Note: the PDK is modified. The flow below ran on ASAP7 with modified .lib files, in which the cells' delays, pin capacitances and power were randomly rescaled. The results are therefore not those of the original ASAP7. The other PDK files (.lef, .gds, wire RC) are unchanged.

**config.mk**
```make
export PLATFORM = asap7
export DESIGN_NAME = data_cache_axi_master_flat
export DESIGN_NICKNAME = d
export VERILOG_FILES = /design/src/rtl/data_cache_axi_master_if.sv /design/src/rtl/data_cache_axi_master.sv /design/src/flat_wrapper.sv
export SDC_FILE = /design/constraint.sdc
export NUM_CORES = 1
export LEC_CHECK = 0
export BUFFER_PORTS_ARGS = -buffer_cell BUFx4_ASAP7_75t_R
export CORE_AREA = 1 1 45 45.2
export CORNER = TC
export DETAILED_ROUTE_END_ITERATION = 8
export DIE_AREA = 0 0 46 46.2
export PLACE_DENSITY_LB_ADDON = 0.2
export SYNTH_ARGS = -nofsm -noshare
export SYNTH_HDL_FRONTEND = slang
export SYNTH_SLANG_ARGS = --single-unit
export TC_NLDM_LIB_FILES = /design/modified/asap7sc7p5t_AO_RVT_TT_nldm_211120.lib /design/modified/asap7sc7p5t_INVBUF_RVT_TT_nldm_220122.lib /design/modified/asap7sc7p5t_OA_RVT_TT_nldm_211120.lib /design/modified/asap7sc7p5t_SIMPLE_RVT_TT_nldm_211120.lib /design/modified/asap7sc7p5t_SEQ_RVT_TT_nldm_220123.lib
export TNS_END_PERCENT = 100
```
**constraint.sdc**
```tcl
# times in ps, capacitances in fF
create_clock -name clk -period 3000 [get_ports clk]
set_clock_uncertainty 20 [all_clocks]
set_input_delay 600 -clock clk [delete_from_list [all_inputs] [get_ports clk]]
set_output_delay 600 -clock clk [all_outputs]
set_load 1 [all_outputs]
```
**src/rtl/data_cache_axi_master_if.sv**
```systemverilog
// data_cache_axi_master_if: AXI4 AR/R/AW/W/B channels between the cache burst master and the interconnect
interface data_cache_axi_master_if #(
    parameter int ADDR_WIDTH = 64,
    parameter int DATA_WIDTH = 32
);
    logic                    o_arvalid, i_arready;
    logic [ADDR_WIDTH-1:0]   o_araddr;
    logic [7:0]              o_arlen;
    logic [2:0]              o_arsize;
    logic [1:0]              o_arburst;
    logic                    i_rvalid, o_rready, i_rlast;
    logic [DATA_WIDTH-1:0]   i_rdata;
    logic [1:0]              i_rresp;
    logic                    o_awvalid, i_awready;
    logic [ADDR_WIDTH-1:0]   o_awaddr;
    logic [7:0]              o_awlen;
    logic [2:0]              o_awsize;
    logic [1:0]              o_awburst;
    logic                    o_wvalid, i_wready, o_wlast;
    logic [DATA_WIDTH-1:0]   o_wdata;
    logic [DATA_WIDTH/8-1:0] o_wstrb;
    logic                    i_bvalid, o_bready;
    logic [1:0]              i_bresp;
    modport master (
        output o_arvalid, o_araddr, o_arlen, o_arsize, o_arburst, o_rready,
               o_awvalid, o_awaddr, o_awlen, o_awsize, o_awburst,
               o_wvalid, o_wdata, o_wstrb, o_wlast, o_bready,
        input  i_arready, i_rvalid, i_rdata, i_rresp, i_rlast, i_awready, i_wready, i_bvalid, i_bresp
    );
    modport slave (
        input  o_arvalid, o_araddr, o_arlen, o_arsize, o_arburst, o_rready,
               o_awvalid, o_awaddr, o_awlen, o_awsize, o_awburst,
               o_wvalid, o_wdata, o_wstrb, o_wlast, o_bready,
        output i_arready, i_rvalid, i_rdata, i_rresp, i_rlast, i_awready, i_wready, i_bvalid, i_bresp
    );
endinterface

```
**src/rtl/data_cache_axi_master.sv**
```systemverilog
// data_cache_axi_master: single-outstanding AXI4 INCR block burst master for the data cache fill/write-back path
module data_cache_axi_master #(
    parameter int ADDR_WIDTH  = 64,
    parameter int DATA_WIDTH  = 32,
    parameter int BLOCK_WORDS = 16
) (
    input  logic                              clk,
    input  logic                              arst,
    input  logic                              i_start_read,
    input  logic                              i_start_write,
    input  logic [ADDR_WIDTH-1:0]             i_addr,
    input  logic [BLOCK_WORDS*DATA_WIDTH-1:0] i_wr_block,
    output logic [BLOCK_WORDS*DATA_WIDTH-1:0] o_rd_block,
    output logic                              o_r_last,
    output logic                              o_b_resp,
    output logic                              o_resp_err,
    data_cache_axi_master_if.master           axi
);
    localparam int CW  = $clog2(BLOCK_WORDS);
    localparam int OFF = $clog2(BLOCK_WORDS*DATA_WIDTH/8);
    typedef enum logic [2:0] {IDLE, AR, R, R_DONE, AW, W, B, B_DONE} state_t;
    state_t                state;
    logic [CW-1:0]         beat_cnt, nxt;
    logic [ADDR_WIDTH-1:0] addr_q;
    assign nxt           = beat_cnt + 1'b1;
    assign axi.o_araddr  = addr_q;
    assign axi.o_awaddr  = addr_q;
    assign axi.o_arlen   = 8'(BLOCK_WORDS-1);
    assign axi.o_awlen   = 8'(BLOCK_WORDS-1);
    assign axi.o_arsize  = 3'($clog2(DATA_WIDTH/8));
    assign axi.o_awsize  = 3'($clog2(DATA_WIDTH/8));
    assign axi.o_arburst = 2'b01;
    assign axi.o_awburst = 2'b01;
    assign axi.o_wstrb   = {(DATA_WIDTH/8){1'b1}};
    assign axi.o_arvalid = state == AR;
    assign axi.o_rready  = state == R;
    assign axi.o_awvalid = state == AW;
    assign axi.o_wvalid  = state == W;
    assign axi.o_bready  = state == B;
    assign o_r_last      = state == R_DONE;
    assign o_b_resp      = state == B_DONE;
    // o_wdata/o_wlast are preloaded one beat ahead so W carries no path from i_wr_block
    always_ff @(posedge clk or posedge arst) begin
        if (arst) begin
            state       <= IDLE;
            beat_cnt    <= '0;
            addr_q      <= '0;
            o_rd_block  <= '0;
            o_resp_err  <= 1'b0;
            axi.o_wdata <= '0;
            axi.o_wlast <= 1'b0;
        end else begin
            case (state)
                IDLE: if (i_start_write || i_start_read) begin
                    state      <= i_start_write ? AW : AR;
                    addr_q     <= (i_addr >> OFF) << OFF;
                    o_resp_err <= 1'b0;
                    beat_cnt   <= '0;
                end
                AR: if (axi.i_arready) state <= R;
                R: if (axi.i_rvalid) begin
                    o_rd_block[beat_cnt*DATA_WIDTH +: DATA_WIDTH] <= axi.i_rdata;
                    beat_cnt <= nxt;
                    if (axi.i_rresp != 2'b00 || axi.i_rlast != &beat_cnt) o_resp_err <= 1'b1;
                    if (&beat_cnt) state <= R_DONE;
                end
                R_DONE: state <= IDLE;
                AW: if (axi.i_awready) begin
                    state       <= W;
                    axi.o_wdata <= i_wr_block[0 +: DATA_WIDTH];
                    axi.o_wlast <= 1'b0;
                end
                W: if (axi.i_wready) begin
                    beat_cnt    <= nxt;
                    axi.o_wdata <= i_wr_block[nxt*DATA_WIDTH +: DATA_WIDTH];
                    axi.o_wlast <= &nxt;
                    if (&beat_cnt) state <= B;
                end
                B: if (axi.i_bvalid) begin
                    if (axi.i_bresp != 2'b00) o_resp_err <= 1'b1;
                    state <= B_DONE;
                end
                B_DONE: state <= IDLE;
            endcase
        end
    end
endmodule
```
**src/flat_wrapper.sv**
```systemverilog
// flat-port wrapper written by rule: the top's interface ports become plain ports
module data_cache_axi_master_flat 
#(
    parameter int ADDR_WIDTH  = 64,
    parameter int DATA_WIDTH  = 32,
    parameter int BLOCK_WORDS = 16
)
  (clk, arst, i_start_read, i_start_write, i_addr, i_wr_block, o_rd_block, o_r_last, o_b_resp, o_resp_err, axi_o_arvalid, axi_o_araddr, axi_o_arlen, axi_o_arsize, axi_o_arburst, axi_o_rready, axi_o_awvalid, axi_o_awaddr, axi_o_awlen, axi_o_awsize, axi_o_awburst, axi_o_wvalid, axi_o_wdata, axi_o_wstrb, axi_o_wlast, axi_o_bready, axi_i_arready, axi_i_rvalid, axi_i_rdata, axi_i_rresp, axi_i_rlast, axi_i_awready, axi_i_wready, axi_i_bvalid, axi_i_bresp);
  data_cache_axi_master_if #(.ADDR_WIDTH(ADDR_WIDTH), .DATA_WIDTH(DATA_WIDTH)) axi_i ();
  input  logic clk;
  input  logic arst;
  input  logic i_start_read;
  input  logic i_start_write;
  input  logic [ADDR_WIDTH-1:0] i_addr;
  input  logic [BLOCK_WORDS*DATA_WIDTH-1:0] i_wr_block;
  output logic [BLOCK_WORDS*DATA_WIDTH-1:0] o_rd_block;
  output logic o_r_last;
  output logic o_b_resp;
  output logic o_resp_err;
  output wire logic [$bits(axi_i.o_arvalid)-1:0] axi_o_arvalid;
  output wire logic [$bits(axi_i.o_araddr)-1:0] axi_o_araddr;
  output wire logic [$bits(axi_i.o_arlen)-1:0] axi_o_arlen;
  output wire logic [$bits(axi_i.o_arsize)-1:0] axi_o_arsize;
  output wire logic [$bits(axi_i.o_arburst)-1:0] axi_o_arburst;
  output wire logic [$bits(axi_i.o_rready)-1:0] axi_o_rready;
  output wire logic [$bits(axi_i.o_awvalid)-1:0] axi_o_awvalid;
  output wire logic [$bits(axi_i.o_awaddr)-1:0] axi_o_awaddr;
  output wire logic [$bits(axi_i.o_awlen)-1:0] axi_o_awlen;
  output wire logic [$bits(axi_i.o_awsize)-1:0] axi_o_awsize;
  output wire logic [$bits(axi_i.o_awburst)-1:0] axi_o_awburst;
  output wire logic [$bits(axi_i.o_wvalid)-1:0] axi_o_wvalid;
  output wire logic [$bits(axi_i.o_wdata)-1:0] axi_o_wdata;
  output wire logic [$bits(axi_i.o_wstrb)-1:0] axi_o_wstrb;
  output wire logic [$bits(axi_i.o_wlast)-1:0] axi_o_wlast;
  output wire logic [$bits(axi_i.o_bready)-1:0] axi_o_bready;
  input wire logic [$bits(axi_i.i_arready)-1:0] axi_i_arready;
  input wire logic [$bits(axi_i.i_rvalid)-1:0] axi_i_rvalid;
  input wire logic [$bits(axi_i.i_rdata)-1:0] axi_i_rdata;
  input wire logic [$bits(axi_i.i_rresp)-1:0] axi_i_rresp;
  input wire logic [$bits(axi_i.i_rlast)-1:0] axi_i_rlast;
  input wire logic [$bits(axi_i.i_awready)-1:0] axi_i_awready;
  input wire logic [$bits(axi_i.i_wready)-1:0] axi_i_wready;
  input wire logic [$bits(axi_i.i_bvalid)-1:0] axi_i_bvalid;
  input wire logic [$bits(axi_i.i_bresp)-1:0] axi_i_bresp;
  assign axi_o_arvalid = axi_i.o_arvalid;
  assign axi_o_araddr = axi_i.o_araddr;
  assign axi_o_arlen = axi_i.o_arlen;
  assign axi_o_arsize = axi_i.o_arsize;
  assign axi_o_arburst = axi_i.o_arburst;
  assign axi_o_rready = axi_i.o_rready;
  assign axi_o_awvalid = axi_i.o_awvalid;
  assign axi_o_awaddr = axi_i.o_awaddr;
  assign axi_o_awlen = axi_i.o_awlen;
  assign axi_o_awsize = axi_i.o_awsize;
  assign axi_o_awburst = axi_i.o_awburst;
  assign axi_o_wvalid = axi_i.o_wvalid;
  assign axi_o_wdata = axi_i.o_wdata;
  assign axi_o_wstrb = axi_i.o_wstrb;
  assign axi_o_wlast = axi_i.o_wlast;
  assign axi_o_bready = axi_i.o_bready;
  assign axi_i.i_arready = axi_i_arready;
  assign axi_i.i_rvalid = axi_i_rvalid;
  assign axi_i.i_rdata = axi_i_rdata;
  assign axi_i.i_rresp = axi_i_rresp;
  assign axi_i.i_rlast = axi_i_rlast;
  assign axi_i.i_awready = axi_i_awready;
  assign axi_i.i_wready = axi_i_wready;
  assign axi_i.i_bvalid = axi_i_bvalid;
  assign axi_i.i_bresp = axi_i_bresp;
  data_cache_axi_master #(.ADDR_WIDTH(ADDR_WIDTH), .DATA_WIDTH(DATA_WIDTH), .BLOCK_WORDS(BLOCK_WORDS)) u_core (.clk(clk), .arst(arst), .i_start_read(i_start_read), .i_start_write(i_start_write), .i_addr(i_addr), .i_wr_block(i_wr_block), .o_rd_block(o_rd_block), .o_r_last(o_r_last), .o_b_resp(o_b_resp), .o_resp_err(o_resp_err), .axi(axi_i));
endmodule
```
**asap7_excerpts/config.mk**
```make
# Excerpt of asap7/config.mk
# The design's config.mk overrides what is set with ?=.
export DONT_USE_CELLS          = *x1p*_ASAP7* *xp*_ASAP7*
export DONT_USE_CELLS          += SDF* ICG*
export IO_PLACER_H             ?= M4
export IO_PLACER_V             ?= M5
export PLACE_DENSITY ?= 0.60
export MIN_ROUTING_LAYER       ?= M2
export MIN_CLK_ROUTING_LAYER   ?= M4
export MAX_ROUTING_LAYER       ?= M7
```
**asap7_excerpts/tech.lef**
```lef
# Excerpt of asap7/lef/asap7_tech_1x_201209.lef
LAYER M1
  TYPE ROUTING ;
  DIRECTION VERTICAL ;
  PITCH 0.036 ;
  WIDTH 0.018 ;
END M1
LAYER M2
  TYPE ROUTING ;
  DIRECTION HORIZONTAL ;
  WIDTH 0.018 ;
  PITCH 0.045 0.036 ;
END M2
LAYER M3
  TYPE ROUTING ;
  DIRECTION VERTICAL ;
  PITCH 0.036 ;
  WIDTH 0.018 ;
END M3
LAYER M4
  TYPE ROUTING ;
  DIRECTION HORIZONTAL ;
  PITCH 0.048 ;
  WIDTH 0.024 ;
END M4
LAYER M5
  TYPE ROUTING ;
  DIRECTION VERTICAL ;
  PITCH 0.048 ;
  WIDTH 0.024 ;
END M5
LAYER M6
  TYPE ROUTING ;
  DIRECTION HORIZONTAL ;
  PITCH 0.064 ;
  WIDTH 0.032 ;
END M6
LAYER M7
  TYPE ROUTING ;
  DIRECTION VERTICAL ;
  PITCH 0.064 ;
  WIDTH 0.032 ;
  TYPE ROUTING ;
  DIRECTION VERTICAL ;
END M7
# Excerpt of asap7/lef/asap7sc7p5t_28_R_1x_220121a.lef
SITE asap7sc7p5t
  CLASS CORE ;
  SIZE 0.054 BY 0.270 ;
END asap7sc7p5t
```
**asap7_excerpts/setRC.tcl**
```tcl
# Excerpt of asap7/setRC.tcl
# Resistance in kohm and capacitance in fF, per um of wire. Final timing uses extracted values instead.
set_layer_rc -layer M2 -resistance 4.62311E-02 -capacitance 1.84542E-01
set_layer_rc -layer M3 -resistance 3.63251E-02 -capacitance 1.53955E-01
set_layer_rc -layer M4 -resistance 2.03083E-02 -capacitance 1.89434E-01
set_layer_rc -layer M5 -resistance 1.93005E-02 -capacitance 1.71593E-01
set_layer_rc -layer M6 -resistance 1.18619E-02 -capacitance 1.76146E-01
set_layer_rc -layer M7 -resistance 1.25311E-02 -capacitance 1.47030E-01
set_wire_rc -signal -resistance 3.23151E-02 -capacitance 1.73323E-01
set_wire_rc -clock -resistance 5.13971E-02 -capacitance 1.44549E-01
```
**asap7_excerpts/modified/cells.lib**
```liberty
/* modified .lib: these are not the original PDK's values */
/* An excerpt, not the whole library; the values are the modified ones that the flow read. It holds,
   for a selection of cell families, the type with the most total area after synthesis of the first
   run. Some cells of the worst setup path after synthesis of the first run are included. Some of
   that path's arcs have their delay table, with only the index points near the path's slews and
   loads. Of an arc's conditions, only those that set its delay on the path are kept. Further tables
   are examples, with their first few index points only. All files have the units and conditions of
   the first. Everything else is left out. */
/* /design/modified/asap7sc7p5t_AO_RVT_TT_nldm_211120.lib (modified) */
library (asap7sc7p5t_AO_RVT_TT_nldm_211120) {
  delay_model : table_lookup;
  capacitive_load_unit (1,ff);
  leakage_power_unit : "1pW";
  time_unit : "1ps";
  voltage_unit : "1V";
  nom_voltage : 0.7;
  lu_table_template (delay_template_7x7_x1) {
    variable_1 : input_net_transition;
    variable_2 : total_output_net_capacitance;
  }
  power_lut_template (power_template_7x7_x1) {
    variable_1 : input_transition_time;
    variable_2 : total_output_net_capacitance;
  }
  cell (AO21x1_ASAP7_75t_R) {
    area : 0.08748;
    leakage_power () {
      value : 82.5064;
    }
    pin (Y) {
      direction : output;
      function : "(A1 * A2) + (B)";
      max_capacitance : 46.08;
      timing () {
        related_pin : "B";
        timing_sense : positive_unate;
        timing_type : combinational;
        when : "(!A1 * A2)";
        cell_rise (delay_template_7x7_x1) {
          index_1 ("5, 10");
          index_2 ("0.72, 1.44");
          values ( \
            "10.8636, 13.3005", \
            "12.2565, 14.6982" \
          );
        }
      }
      internal_power () {
        related_pin : "B";
        when : "(!A1 * !A2)";
        rise_power (power_template_7x7_x1) {
          index_1 ("5, 10, 20");
          index_2 ("0.72, 1.44, 2.88");
          values ( \
            "0.0950077, 0.0988184, 0.101938", \
            "0.0910973, 0.0946928, 0.0979273", \
            "0.0872658, 0.0902961, 0.0943779" \
          );
        }
      }
    }
    pin (A1) {
      direction : input;
      capacitance : 0.528224;
    }
    pin (A2) {
      direction : input;
      capacitance : 0.541519;
    }
    pin (B) {
      direction : input;
      capacitance : 0.5422;
    }
  }
}
/* /design/modified/asap7sc7p5t_INVBUF_RVT_TT_nldm_220122.lib (modified) */
library (asap7sc7p5t_INVBUF_RVT_TT_nldm_211120) {
  lu_table_template (delay_template_7x7_x1) {
    variable_1 : input_net_transition;
    variable_2 : total_output_net_capacitance;
  }
  cell (BUFx2_ASAP7_75t_R) {
    area : 0.0729;
    leakage_power () {
      value : 75.0343;
    }
    pin (Y) {
      direction : output;
      function : "A";
      max_capacitance : 92.16;
      timing () {
        related_pin : "A";
        timing_sense : positive_unate;
        timing_type : combinational;
        cell_rise (delay_template_7x7_x1) {
          index_1 ("20, 40");
          index_2 ("2.88, 5.76");
          values ( \
            "28.8319, 35.6347", \
            "35.0752, 41.9489" \
          );
        }
      }
    }
    pin (A) {
      direction : input;
      capacitance : 0.523593;
    }
  }
  cell (BUFx6f_ASAP7_75t_R) {
    area : 0.1458;
    pin (Y) {
      direction : output;
      function : "A";
      max_capacitance : 184.32;
      timing () {
        related_pin : "A";
        timing_sense : positive_unate;
        timing_type : combinational;
        cell_rise (delay_template_7x7_x1) {
          index_1 ("10, 20, 40");
          index_2 ("2.88, 5.76, 11.52, 23.04");
          values ( \
            "18.5545, 21.2851, 26.0973, 35.077", \
            "22.2898, 25.0094, 29.8016, 38.7732", \
            "27.9226, 30.7255, 35.5704, 44.5869" \
          );
        }
      }
    }
    pin (A) {
      direction : input;
      capacitance : 1.17881;
    }
  }
  cell (INVx1_ASAP7_75t_R) {
    area : 0.04374;
    leakage_power () {
      value : 33.7648;
    }
    pin (Y) {
      direction : output;
      function : "!A";
      max_capacitance : 46.08;
      timing () {
        related_pin : "A";
        timing_sense : negative_unate;
        timing_type : combinational;
        cell_rise (delay_template_7x7_x1) {
          index_1 ("5, 10");
          index_2 ("0.72, 1.44");
          values ( \
            "6.14736, 8.75871", \
            "7.74243, 10.3382" \
          );
        }
      }
    }
    pin (A) {
      direction : input;
      capacitance : 0.650924;
    }
  }
}
/* /design/modified/asap7sc7p5t_OA_RVT_TT_nldm_211120.lib (modified) */
library (asap7sc7p5t_OA_RVT_TT_nldm_211120) {
  lu_table_template (delay_template_7x7_x1) {
    variable_1 : input_net_transition;
    variable_2 : total_output_net_capacitance;
  }
  cell (OA21x2_ASAP7_75t_R) {
    area : 0.10206;
    leakage_power () {
      value : 151.149;
    }
    pin (Y) {
      direction : output;
      function : "(A1 * B) + (A2 * B)";
      max_capacitance : 92.16;
      timing () {
        related_pin : "A1";
        timing_sense : positive_unate;
        timing_type : combinational;
        cell_rise (delay_template_7x7_x1) {
          index_1 ("5, 10");
          index_2 ("1.44, 2.88, 5.76");
          values ( \
            "22.928, 26.9368, 33.8947", \
            "24.5812, 28.5873, 35.5366" \
          );
        }
      }
    }
    pin (A1) {
      direction : input;
      capacitance : 0.477028;
    }
    pin (A2) {
      direction : input;
      capacitance : 0.503006;
    }
    pin (B) {
      direction : input;
      capacitance : 0.492482;
    }
  }
}
/* /design/modified/asap7sc7p5t_SIMPLE_RVT_TT_nldm_211120.lib (modified) */
library (asap7sc7p5t_SIMPLE_RVT_TT_nldm_211120) {
  lu_table_template (delay_template_7x7_x1) {
    variable_1 : input_net_transition;
    variable_2 : total_output_net_capacitance;
  }
  power_lut_template (power_template_7x7_x1) {
    variable_1 : input_transition_time;
    variable_2 : total_output_net_capacitance;
  }
  cell (AND2x2_ASAP7_75t_R) {
    area : 0.08748;
    leakage_power () {
      value : 115.335;
    }
    pin (Y) {
      direction : output;
      function : "(A * B)";
      max_capacitance : 92.16;
      timing () {
        related_pin : "B";
        timing_sense : positive_unate;
        timing_type : combinational;
        cell_rise (delay_template_7x7_x1) {
          index_1 ("20, 40");
          index_2 ("1.44, 2.88, 5.76");
          values ( \
            "27.7036, 31.8192, 39.0517", \
            "33.5634, 37.7797, 45.0954" \
          );
        }
      }
      internal_power () {
        related_pin : "B";
        rise_power (power_template_7x7_x1) {
          index_1 ("5, 10");
          index_2 ("1.44, 2.88, 5.76");
          values ( \
            "0.115564, 0.120796, 0.126153", \
            "0.113332, 0.118506, 0.123986" \
          );
        }
      }
    }
    pin (A) {
      direction : input;
      capacitance : 0.434993;
    }
    pin (B) {
      direction : input;
      capacitance : 0.47369;
    }
  }
  cell (AND4x1_ASAP7_75t_R) {
    area : 0.10206;
    pin (Y) {
      direction : output;
      function : "(A * B * C * D)";
      max_capacitance : 46.08;
      timing () {
        related_pin : "D";
        timing_sense : positive_unate;
        timing_type : combinational;
        cell_rise (delay_template_7x7_x1) {
          index_1 ("5, 10, 20");
          index_2 ("1.44, 2.88, 5.76");
          values ( \
            "38.8113, 46.8457, 60.9699", \
            "39.8554, 47.8836, 62.0119", \
            "41.6399, 49.6626, 63.7822" \
          );
        }
      }
    }
    pin (A) {
      direction : input;
      capacitance : 0.535158;
    }
    pin (B) {
      direction : input;
      capacitance : 0.497269;
    }
    pin (C) {
      direction : input;
      capacitance : 0.494374;
    }
    pin (D) {
      direction : input;
      capacitance : 0.511001;
    }
  }
  cell (AND5x1_ASAP7_75t_R) {
    area : 0.11664;
    pin (Y) {
      direction : output;
      function : "(A * B * C * D * E)";
      max_capacitance : 368.64;
      timing () {
        related_pin : "E";
        timing_sense : positive_unate;
        timing_type : combinational;
        cell_rise (delay_template_7x7_x1) {
          index_1 ("10, 20");
          index_2 ("5.76, 11.52, 23.04");
          values ( \
            "70.8594, 97.9335, 150.457", \
            "72.6897, 99.7548, 152.268" \
          );
        }
      }
    }
    pin (A) {
      direction : input;
      capacitance : 0.463909;
    }
    pin (B) {
      direction : input;
      capacitance : 0.420896;
    }
    pin (C) {
      direction : input;
      capacitance : 0.420061;
    }
    pin (D) {
      direction : input;
      capacitance : 0.421356;
    }
    pin (E) {
      direction : input;
      capacitance : 0.454522;
    }
  }
  cell (NAND2x1_ASAP7_75t_R) {
    area : 0.08748;
    leakage_power () {
      value : 56.566;
    }
    pin (Y) {
      direction : output;
      function : "(!A) + (!B)";
      max_capacitance : 46.08;
      timing () {
        related_pin : "A";
        timing_sense : negative_unate;
        timing_type : combinational;
        cell_rise (delay_template_7x7_x1) {
          index_1 ("5, 10");
          index_2 ("0.72, 1.44, 2.88");
          values ( \
            "7.05643, 9.07208, 13.0035", \
            "8.2229, 10.3047, 14.223" \
          );
        }
      }
    }
    pin (A) {
      direction : input;
      capacitance : 1.0892;
    }
    pin (B) {
      direction : input;
      capacitance : 1.08936;
    }
  }
  cell (NOR2x1_ASAP7_75t_R) {
    area : 0.08748;
    leakage_power () {
      value : 33.6457;
    }
    pin (Y) {
      direction : output;
      function : "(!A * !B)";
      max_capacitance : 46.08;
      timing () {
        related_pin : "A";
        timing_sense : negative_unate;
        timing_type : combinational;
        cell_rise (delay_template_7x7_x1) {
          index_1 ("5, 10, 20");
          index_2 ("0.72, 1.44");
          values ( \
            "7.02708, 9.15136", \
            "8.16553, 10.3066", \
            "9.97305, 12.3555" \
          );
        }
      }
    }
    pin (A) {
      direction : input;
      capacitance : 1.17159;
    }
    pin (B) {
      direction : input;
      capacitance : 1.1901;
    }
  }
  cell (OR2x2_ASAP7_75t_R) {
    area : 0.08748;
    leakage_power () {
      value : 105.13;
    }
    pin (Y) {
      direction : output;
      function : "(A) + (B)";
      max_capacitance : 92.16;
      timing () {
        related_pin : "A";
        timing_sense : positive_unate;
        timing_type : combinational;
        cell_rise (delay_template_7x7_x1) {
          index_1 ("5, 10, 20");
          index_2 ("1.44, 2.88");
          values ( \
            "15.8866, 18.7834", \
            "17.4014, 20.3119", \
            "20.2927, 23.1656" \
          );
        }
      }
    }
    pin (A) {
      direction : input;
      capacitance : 0.491515;
    }
    pin (B) {
      direction : input;
      capacitance : 0.505141;
    }
  }
  cell (TIEHIx1_ASAP7_75t_R) {
    area : 0.04374;
    leakage_power () {
      value : 0.517331;
    }
    pin (H) {
      direction : output;
      function : "1";
    }
  }
  cell (XNOR2x2_ASAP7_75t_R) {
    area : 0.16038;
    leakage_power () {
      value : 92.2494;
    }
    pin (Y) {
      direction : output;
      function : "(A * B) + (!A * !B)";
      max_capacitance : 92.16;
      timing () {
        related_pin : "A";
        timing_sense : positive_unate;
        timing_type : combinational;
        when : "B";
        cell_rise (delay_template_7x7_x1) {
          index_1 ("5, 10, 20");
          index_2 ("1.44, 2.88, 5.76");
          values ( \
            "14.3002, 16.7136, 20.8581", \
            "15.0542, 17.4673, 21.6126", \
            "16.5223, 18.9274, 23.0573" \
          );
        }
      }
    }
    pin (A) {
      direction : input;
      capacitance : 0.972655;
    }
    pin (B) {
      direction : input;
      capacitance : 0.940348;
    }
  }
}
/* /design/modified/asap7sc7p5t_SEQ_RVT_TT_nldm_220123.lib (modified) */
library (asap7sc7p5t_SEQ_RVT_TT_nldm_220123) {
  lu_table_template (delay_template_7x7) {
    variable_1 : input_net_transition;
    variable_2 : total_output_net_capacitance;
  }
  power_lut_template (passive_power_template_7x1) {
    variable_1 : input_transition_time;
  }
  cell (DFFASRHQNx1_ASAP7_75t_R) {
    area : 0.37908;
    leakage_power () {
      value : 115.422;
    }
    pin (QN) {
      direction : output;
      function : "IQN";
      max_capacitance : 46.08;
      timing () {
        related_pin : "CLK";
        timing_sense : non_unate;
        timing_type : rising_edge;
        cell_rise (delay_template_7x7) {
          index_1 ("5, 10");
          index_2 ("0.72, 1.44");
          values ( \
            "38.4645, 42.3544", \
            "39.758, 43.6467" \
          );
        }
      }
    }
    pin (CLK) {
      direction : input;
      capacitance : 0.499931;
      internal_power () {
        when : "(!D * !RESETN * !SETN * !QN)";
        rise_power (passive_power_template_7x1) {
          index_1 ("5, 10");
          values ( \
            "0.256333, 0.253544" \
          );
        }
      }
    }
    pin (D) {
      direction : input;
      capacitance : 0.606613;
    }
    pin (RESETN) {
      direction : input;
      capacitance : 0.798973;
    }
    pin (SETN) {
      direction : input;
      capacitance : 1.16581;
    }
    ff (IQN,IQNN) {
      clear : "!SETN";
      clocked_on : "CLK";
      next_state : "!D";
      preset : "!RESETN";
    }
  }
}
```
# results with the modified .lib
* Use of the excerpt's cells after synthesis of the first run *
cells by type
  cell type         count  total area (um^2)
  DFFASRHQNx1       611    231.618
  AO21x1            623    54.500
  AND2x2            420    36.742
  INVx1             628    27.469
  BUFx2             308    22.453
  OA21x2            205    20.922
  NOR2x1            208    18.196
  NAND2x1           176    15.396
  AND4x1            55     5.613
  OR2x2             51     4.461
  BUFx6f            13     1.895
  XNOR2x2           2      0.321
  AND5x1            2      0.233
  TIEHIx1           1      0.044
  other types (21)  404    43.930
  all cells         3,707  483.794

* Worst setup path after synthesis of the first run, arc by arc *
Ideal clock, no wire load.

start of the path
  kind = input to register
  input arrival = 600.0 ps

arcs
  cell type  pins    edge in and out  input transition (ps)  fanout  load capacitance (fF)  cell delay (ps)
  AND4x1     D -> Y  rise -> rise     0.0                    2       2.06                   41.3
  BUFx6f     A -> Y  rise -> rise     30.3                   10      7.42                   29.3
  AND5x1     E -> Y  rise -> rise     17.7                   5       2.66                   57.7
  BUFx2      A -> Y  rise -> rise     38.3                   10      4.39                   38.1
  AND2x2     B -> Y  rise -> rise     26.7                   1       0.54                   27.1
  AO21x1     B -> Y  rise -> rise     9.8                    1       0.61                   11.8

at the end point
  arrival time = 805.3 ps
  required time = 2,966.0 ps
  path slack = 2,160.7 ps

# results with the modified .lib
==> results.cfg, run 1 <==
[logic_synthesis]
yosys.area.top_type = DFFASRHQNx1
yosysSeqAreaShare = 0.479
synth_area_um2 = 484
ys_ff_latch = 611
post_synth_inst_count = 3707
synth_top_area_frac = 0.479
ys_types = 35
synthTopCellsByArea = DFFASRHQNx1 48%, AO21x1 11%, AND2x2 7.6%, INVx1 5.7%, BUFx2 4.6%
avgSynthCellArea_um2 = 0.131
synth-warning-count = 1
ys.flop_type = DFFASRHQNx1
synthArstFlopShare = 1.00

[cts]
numCtsBuffers = 40
insertion_delay_ps = 103
cts_max_path_buffers = 3
clkSlewWorstSetupHoldPaths_ps = 18
ctsHoldBuffers = 0
cts_tree = done
cts_resized = 0
clock_tree.root_cell = BUFx16f
numClockSinks = 611
h-tree-depth = 2
postCtsSetupBuffers = 0

[final_layout]
final_area_um2 = 653
area_delta_synth_final_pct = 35.0
final_common_cell = BUFx4
antennaDiodeCount = 0
drive_above_1_share = 0.395
nets = 5984
layout_common_cells = 1,284 x BUFx4, 627 x TIEHIx1, 624 x INVx1, 623 x AO21x1, 611 x DFFASRHQNx1

[timing]
fin_crit_sh = 0.322
final-hold-violation-count = 0
rsz0062_at_grt = false
drv_slew = 0
fin_worst_hold_slack_ps = 24.4
setup_tns_ps = 0
worst_pin_slew_ps = 319
setup_ws_ps = 2033
relSlewSlack = 0.00439
period_minus_slack_ps = 967
max_freq_mhz = 1030
finalSetupViolCount = 0

[route]
drc = 0
first_iter_violations = 896
ant_nets = 0
first_pass_iters = 5
vias = 41996
detail_route.vias_per_cell = 7.24
wl_per_cell_um = 3.61
drt_wl_total_um = 20900

[power_and_ir_drop]
leakagePower_uw = 0.349
power_density_nw_per_um2 = 1410
ir_drop_mv = 0.472

[worst_setup_path]
r2r_setup_slack_ps = 2369
endpoint_kind = flop
r2r_cells = 7
path_buf_inv = 2
slowest_delay_ps = 108
timing.rr.end = u_core.axi.o_wdata[29]$_DFFE_PP0P_
crit_slowest_cell = AND5x2
path_class = input pin to flop
arrival_ps = 1034
path_cells = BUFx4 > AND4x1 > AND5x2 > BUFx3 > NOR2x1 > AO21x1
path_max_fanout = 46
r2r_start = u_core.beat_cnt[0]$_DFFE_PP0P_
cp.depth = 6
cpLargestDelayFamily = simple AND/OR/NAND/NOR gates
cp-start-kind = input pin
required_ps = 3067
startpoint = axi_i_rvalid
crit_end = u_core.o_rd_block[195]$_DFFE_PP0P_

[run_status]
outcome = completed

[die]
core.rowCount = 163
dieHeight_um = 46.2
ios = 1333
start_util = 0.250
core_area_um2 = 1930
die_w_um = 46
die-area_um2 = 2130

[place]
post_dp_cell_area_um2 = 631
dpl_worst_slack_ps = 1943
io_buffers = 1284
gp_congestion = 0.605
dpl.hpwl_um = 15900

[global_routing]
grt_pass1_wl_um = 28000
grt_use_m3 = 0.220
m4_usage = 0.0528
grt.overflow.total = 0
grt_pass1_vias = 36562
grt_util_m2 = 0.235
grt_busiest_layer = M2
grtUsageTotal = 0.113
grt_max_degree = 113

[flow_run]
cap_violations = 0

[hold_path]
hp-class = flop to flop
metrics by stage:
| stage | utilization | power (uW) | std cells |
|---|---|---|---|
| after detailed placement | 0.326 | 706 | 5724 |
| after CTS | 0.337 | 927 | 5795 |
| after global routing | 0.338 | 956 | 5799 |
| after floorplan | - | 553 | 4358 |
| after global placement | 0.326 | 706 | 5724 |
| final | 0.338 | 921 | 5799 |
registers in the layout, summed over array words and instances, names as in the netlist:
signal and cells:
u_core.o_rd_block 512, u_core.axi.o_araddr 58, u_core.axi.o_wdata 32, u_core.beat_cnt 4, u_core.state 3, u_core.axi.o_wlast 1
u_core.o_resp_err 1
power by group:
part	internal, uW	total (uW)	switching (uW)
clock	122	221	99.6
sequential	253	285	32.5
combinational	200	415	215
total	574	921	347
Yosys cell counts (all sizes together) (4+ instances only):
cell       count
INV          631
AO21         623
DFFASRHQN    611
AND2         422
BUF          370
NOR2         209
OA21         205
NAND2        177
AO32         132
AND3          63
AND4          55
OR2           51
OR3           44
OA211         34
AO221         32
OR4           25
OAI21          9
AND5           4
worst min path at each step:
stage	depth (start not counted)	from	endpoint
floorplan	1	u_core.o_rd_block[229]$_DFFE_PP0P_	u_core.o_rd_block[229]$_DFFE_PP0P_
global placement	1	u_core.o_rd_block[241]$_DFFE_PP0P_	u_core.o_rd_block[241]$_DFFE_PP0P_
detailed placement	1	u_core.o_rd_block[250]$_DFFE_PP0P_	u_core.o_rd_block[250]$_DFFE_PP0P_
CTS	1	u_core.o_rd_block[250]$_DFFE_PP0P_	u_core.o_rd_block[250]$_DFFE_PP0P_
global route	1	u_core.o_rd_block[244]$_DFFE_PP0P_	u_core.o_rd_block[244]$_DFFE_PP0P_
finish	1	u_core.o_rd_block[229]$_DFFE_PP0P_	u_core.o_rd_block[229]$_DFFE_PP0P_
area by class of cell:
type	count	area [um^2]
flip-flops and latches	611	232
fillers	9654	1280
inverters	631	27.8
clock buffers	52	18.3
repair buffers	1332	138
well taps	408	11.9
clock inverters	19	2.27
tie cells	653	28.6
multi-input cells	2093	195
per-layer routing:
metal  vias to the layer above  routed length (um)
M1                       14491                   -
M5                          22                1560
M6                           0                   1
M7                           -                   0
M2                       23515                7390
M3                        3076                9600
M4                         892                2390
kinds of logic (layout without fill, tap and decap cells):
logic type	after synthesis	after routing	share of synthesized area
AO/OA/AOI/OAI	1039	1039	0.209
XOR/XNOR	2	2	0.000663
buffers and inverters	1001	2034	0.117
flip-flops	611	611	0.479
other	2	653	0.000181
AND/OR/NAND/NOR	1052	1052	0.194
Power figures use the tool's default switching activity.
==> run 2: changes to the inputs <==
==> constraint.sdc (replaced) <==
# times in ps, capacitances in fF
create_clock -name clk -period 793 [get_ports clk]
set_clock_uncertainty 20 [all_clocks]
set_input_delay 158.6 -clock clk [delete_from_list [all_inputs] [get_ports clk]]
set_output_delay 158.6 -clock clk [all_outputs]
set_load 1 [all_outputs]
# results with the modified .lib
==> results.cfg, run 2 (same netlist as run 1, synthesis figures left out) <==
[power_and_ir_drop]
ir_drop_mv = 2.31
finalPower_uw = 3470
leakagePower_uw = 0.348
power_density_nw_per_um2 = 5310

[route]
m2_length_um = 7340
first_iter_violations = 948
drc = 0
ant_nets = 0
m4WireLength_um = 2520
wl_per_cell_um = 3.63
detail_route.vias_per_cell = 7.27
vias = 42167
wl_m3_um = 9570
highest_layer = M7
drt_wl_total_um = 21000
first_pass_iters = 4

[timing]
period_minus_slack_ps = 572
setup_tns_ps = 0
fin_crit_sh = 0.721
rsz0062_at_grt = false
max_freq_mhz = 1750
drv_slew = 0
finalSetupViolCount = 0
relSlewSlack = 0.00999
final-hold-violation-count = 0
worst_pin_slew_ps = 317

[final_layout]
n_fill_cell = 9640
area_delta_synth_final_pct = 34.9
largest_register = u_core.o_rd_block
drive_above_1_share = 0.395
nets = 5982
final_common_cell = BUFx4
layout_common_cells = 1,284 x BUFx4, 627 x TIEHIx1, 624 x INVx1, 623 x AO21x1, 611 x DFFASRHQNx1
largest_reg_flops = 512
antennaDiodeCount = 0

[hold_path]
worstHoldEndpoint = u_core.o_rd_block[229]$_DFFE_PP0P_
hold-path-cell-count = 1
hp-start = u_core.o_rd_block[229]$_DFFE_PP0P_
hp-class = flop to flop

[cts]
insertion_delay_ps = 106
numCtsBuffers = 39
cts_resized = 0
cts_tree = done
clock_tree.root_cell = BUFx16f
cts_max_path_buffers = 3
ctsHoldBuffers = 0
h-tree-depth = 2
postCtsSetupBuffers = 0
numClockSinks = 611
clkSlewWorstSetupHoldPaths_ps = 19

[die]
start_util = 0.250
die-area_um2 = 2130
core.rowCount = 163
ios = 1333
dieHeight_um = 46.2
die_w_um = 46
core_area_um2 = 1930

[worst_setup_path]
timing.rr.end = u_core.axi.o_wdata[13]$_DFFE_PP0P_
r2r_start = u_core.state[1]$_DFFE_PP0P_
cp-start-kind = flop
startpoint = u_core.state[1]$_DFFE_PP0P_
endpoint_kind = flop
path_class = flop to flop
r2r_cells = 7
required_ps = 864
arrival_ps = 643
r2r_setup_slack_ps = 221
path_max_fanout = 37

[global_routing]
grt_pass1_wl_um = 28100
grt_max_degree = 141
grt_pass1_vias = 36428
grt.overflow.total = 0
grtUsageTotal = 0.114

[flow_run]
cap_violations = 0

[place]
gp_congestion = 0.609
dpl.hpwl_um = 16100
io_buffers = 1284

[run_status]
outcome = completed
-- run 2: layer usage --
metal  global-route usage  up-vias
M7                      0        -
M6               0.000145        2
M5                 0.0506       20
M4                 0.0558      896
M3                  0.220     3187
M2                  0.236    23575
M1                      -    14487
-- run 2: critical path, cell delays in order, from the launching register on --
cell         delay [ps]
DFFASRHQNx1          77
INVx2                28
OR3x1                24
INVx2                38
AOI22x1             118
NOR2x1              103
OA211x2              97
AO221x1              26
-- run 2: area by class of cell --
cell class | count | area, um^2 | area share
Multi-Input combinational cell | 2093 | 195 | 0.299
Timing Repair Buffer | 1331 | 137 | 0.210
Tie cell | 653 | 28.6 | 0.0438
Inverter | 631 | 27.9 | 0.0427
Sequential cell | 611 | 232 | 0.355
Clock buffer | 44 | 17.2 | 0.0264
Clock inverter | 26 | 2.90 | 0.00445
Tap cell | 408 | 11.9 | 0.0182
-- run 2: where the power goes --
| group | internal (uW) | switching [uW] |
|---|---|---|
| logic | 749 | 816 |
| clock network | 442 | 384 |
| registers | 955 | 119 |
| total | 2150 | 1320 |
-- run 2: metrics by stage --
stage | utilization | hold WS (ps) | area (um^2) | setup slack, ps | std cells
after detailed placement | 0.326 | 25.2 | 631 | 154 | 5725
after CTS | 0.337 | 24.9 | 652 | 226 | 5795
after global routing | 0.337 | 25.7 | 652 | 204 | 5797
after global placement | 0.326 | 24.8 | 631 | 157 | 5725
after floorplan | - | 23.2 | 512 | 66.3 | 4358
final | 0.337 | 24.7 | 652 | 221 | 5797
-- run 2: worst max-delay path by stage --
| stage | endpoint | slack, ps | cells past startpoint |
|---|---|---|---|
| 2_1_floorplan | u_core.axi.o_araddr[10]$_DFFE_PP0P_ | 66 | 1 |
| 5_1_grt | u_core.axi.o_wdata[13]$_DFFE_PP0P_ | 204 | 7 |
| 6_report | u_core.axi.o_wdata[13]$_DFFE_PP0P_ | 221 | 7 |
| 3_5_place_dp | u_core.o_rd_block[116]$_DFFE_PP0P_ | 154 | 6 |
| 4_1_cts | u_core.axi.o_wdata[13]$_DFFE_PP0P_ | 226 | 7 |
| 3_3_place_gp | u_core.o_rd_block[116]$_DFFE_PP0P_ | 157 | 6 |
==> run 3: changes to the inputs <==
==> constraint.sdc (replaced) <==
# times in ps, capacitances in fF
create_clock -name clk -period 480 [get_ports clk]
set_clock_uncertainty 20 [all_clocks]
set_input_delay 96 -clock clk [delete_from_list [all_inputs] [get_ports clk]]
set_output_delay 96 -clock clk [all_outputs]
set_load 1 [all_outputs]
# results with the modified .lib
==> results.cfg, run 3 (same netlist as run 1, synthesis figures left out) <==
[final_layout]
largest_reg_flops = 512
largest_register = u_core.o_rd_block
multi_input_area_um2 = 195
drive_above_1_share = 0.409
layout_common_cells = 1,284 x BUFx4, 627 x TIEHIx1, 624 x INVx1, 623 x AO21x1, 611 x DFFASRHQNx1
n_fill_cell = 9716
antennaDiodeCount = 0
final_area_um2 = 663
area_delta_synth_final_pct = 37.1
final_common_cell = BUFx4
nets = 6113
seq_area_um2 = 232

[timing]
final-hold-violation-count = 0
max_freq_mhz = 2170
fin_crit_sh = 0.960
rsz0062_at_grt = false
worst_pin_slew_ps = 226
drv_slew = 0
relSlewSlack = 0.293
setup_tns_ps = 0
period_minus_slack_ps = 461
finalSetupViolCount = 0

[power_and_ir_drop]
clock_power_share = 0.238
p_int_uw = 3600
power.net_switching_uw = 2190
finalPower_uw = 5790
ir_drop_mv = 3.05
power_density_nw_per_um2 = 8730
leakagePower_uw = 0.357
switching_share = 0.378
p_comb_frac = 0.456
seqPwrFrac = 0.306

[worst_setup_path]
arrival_ps = 533
cp.depth = 7
path_buf_inv = 2
cpLargestDelayFamily = simple AND/OR/NAND/NOR gates
crit_slowest_cell = DFFASRHQNx1
r2r_cells = 7
slowest_delay_ps = 87
required_ps = 552
cp-start-kind = flop
path_max_fanout = 82
path_cells = INVx3 > BUFx10 > AND2x2 > AO32x1 > AO21x1 > OR3x1 > AO221x1
timing.rr.end = u_core.axi.o_wdata[22]$_DFFE_PP0P_
r2r_setup_slack_ps = 19
endpoint_kind = flop
startpoint = u_core.beat_cnt[2]$_DFFE_PP0P_
crit_end = u_core.axi.o_wdata[22]$_DFFE_PP0P_
r2r_start = u_core.beat_cnt[2]$_DFFE_PP0P_
path_class = flop to flop

[global_routing]
grt.overflow.total = 0
grt_pass1_vias = 37302
grtUsageTotal = 0.114
grt_pass1_wl_um = 28300
grt_max_degree = 86

[flow_run]
cap_violations = 0

[route]
first_iter_violations = 973
drt_wl_total_um = 21100
wl_per_cell_um = 3.56
first_pass_iters = 4
vias = 42767
ant_nets = 0
detail_route.vias_per_cell = 7.22
drc = 0

[cts]
numCtsBuffers = 39
insertion_delay_ps = 101
cts_resized = 0
clkSlewWorstSetupHoldPaths_ps = 22
numClockSinks = 611
ctsHoldBuffers = 71
cts_tree = done
postCtsSetupBuffers = 0
clock_tree.root_cell = BUFx16f
h-tree-depth = 2
cts_max_path_buffers = 3

[die]
core_area_um2 = 1930
start_util = 0.250
die-area_um2 = 2130
die_w_um = 46
ios = 1333
core.rowCount = 163
dieHeight_um = 46.2

[place]
dpl.hpwl_um = 16500
post_dp_cell_area_um2 = 638
io_buffers = 1284
gp_congestion = 0.615

[run_status]
outcome = completed

[hold_path]
hold-path-cell-count = 2
hp-class = input pin to flop
[run 3: changes by cell type in the layout (fill, tap and decap cells not counted), sizes merged]
cell  delta
INV     -11
BUF    +140
[run 3: final cells by class]
cell class,count,share of cell area
Timing Repair Buffer,1462,0.223
Multi-Input combinational cell,2093,0.294
Clock buffer,53,0.0279
Clock inverter,15,0.00268
Tap cell,408,0.0179
Sequential cell,611,0.349
Tie cell,653,0.0431
Inverter,631,0.0423
[run 3: worst min-delay path by stage]
| stage | from | end | slack [ps] |
|---|---|---|---|
| global route | axi_i_rdata[16] | u_core.o_rd_block[272]$_DFFE_PP0P_ | 7 |
| floorplan | u_core.o_rd_block[229]$_DFFE_PP0P_ | u_core.o_rd_block[229]$_DFFE_PP0P_ | 23 |
| detailed placement | u_core.o_rd_block[244]$_DFFE_PP0P_ | u_core.o_rd_block[244]$_DFFE_PP0P_ | 25 |
| finish | axi_i_rdata[13] | u_core.o_rd_block[269]$_DFFE_PP0P_ | 14 |
| global placement | u_core.o_rd_block[229]$_DFFE_PP0P_ | u_core.o_rd_block[229]$_DFFE_PP0P_ | 25 |
| CTS | axi_i_rdata[12] | u_core.o_rd_block[268]$_DFFE_PP0P_ | 0.2 |
[run 3: metal layers]
metal  part of all wire  up-vias  GRT usage  routed length (um)
M7                    0        -          0                   0
M6                    0        0          0                   0
M5                0.060        2     0.0400                1270
M4                 0.11      858     0.0493                2330
M3                 0.47     3185      0.230               10000
M2                 0.36    23975      0.242                7500
M1                    -    14747          -                   -
[run 3: per-stage QoR]
stage               setup WS [ps]  hold slack [ps]  instances   util
floorplan                    38.2             23.2       4358      -
finish                       19.1             14.0       5926  0.343
global placement             30.6             25.0       5787  0.330
CTS                          42.5            0.198       5926  0.343
global route                 6.17             6.63       5926  0.343
detailed placement           30.5             25.2       5787  0.330
[run 3: worst reg2reg max path: stages, from the launching register on]
cell	delay [ps]
DFFASRHQNx1	87
INVx3	46
BUFx10	50
AND2x2	139
AO32x1	30
AO21x1	26
OR3x1	31
AO221x1	24
[run 3: power groups by stage]
stage	combinational, uW	clock, uW	sequential, uW
2_1_floorplan	1650	0	1770
3_3_place_gp	2650	0	1800
3_5_place_dp	2650	0	1800
4_1_cts	2670	1390	1770
5_1_grt	2770	1440	1790
6_report	2640	1380	1770
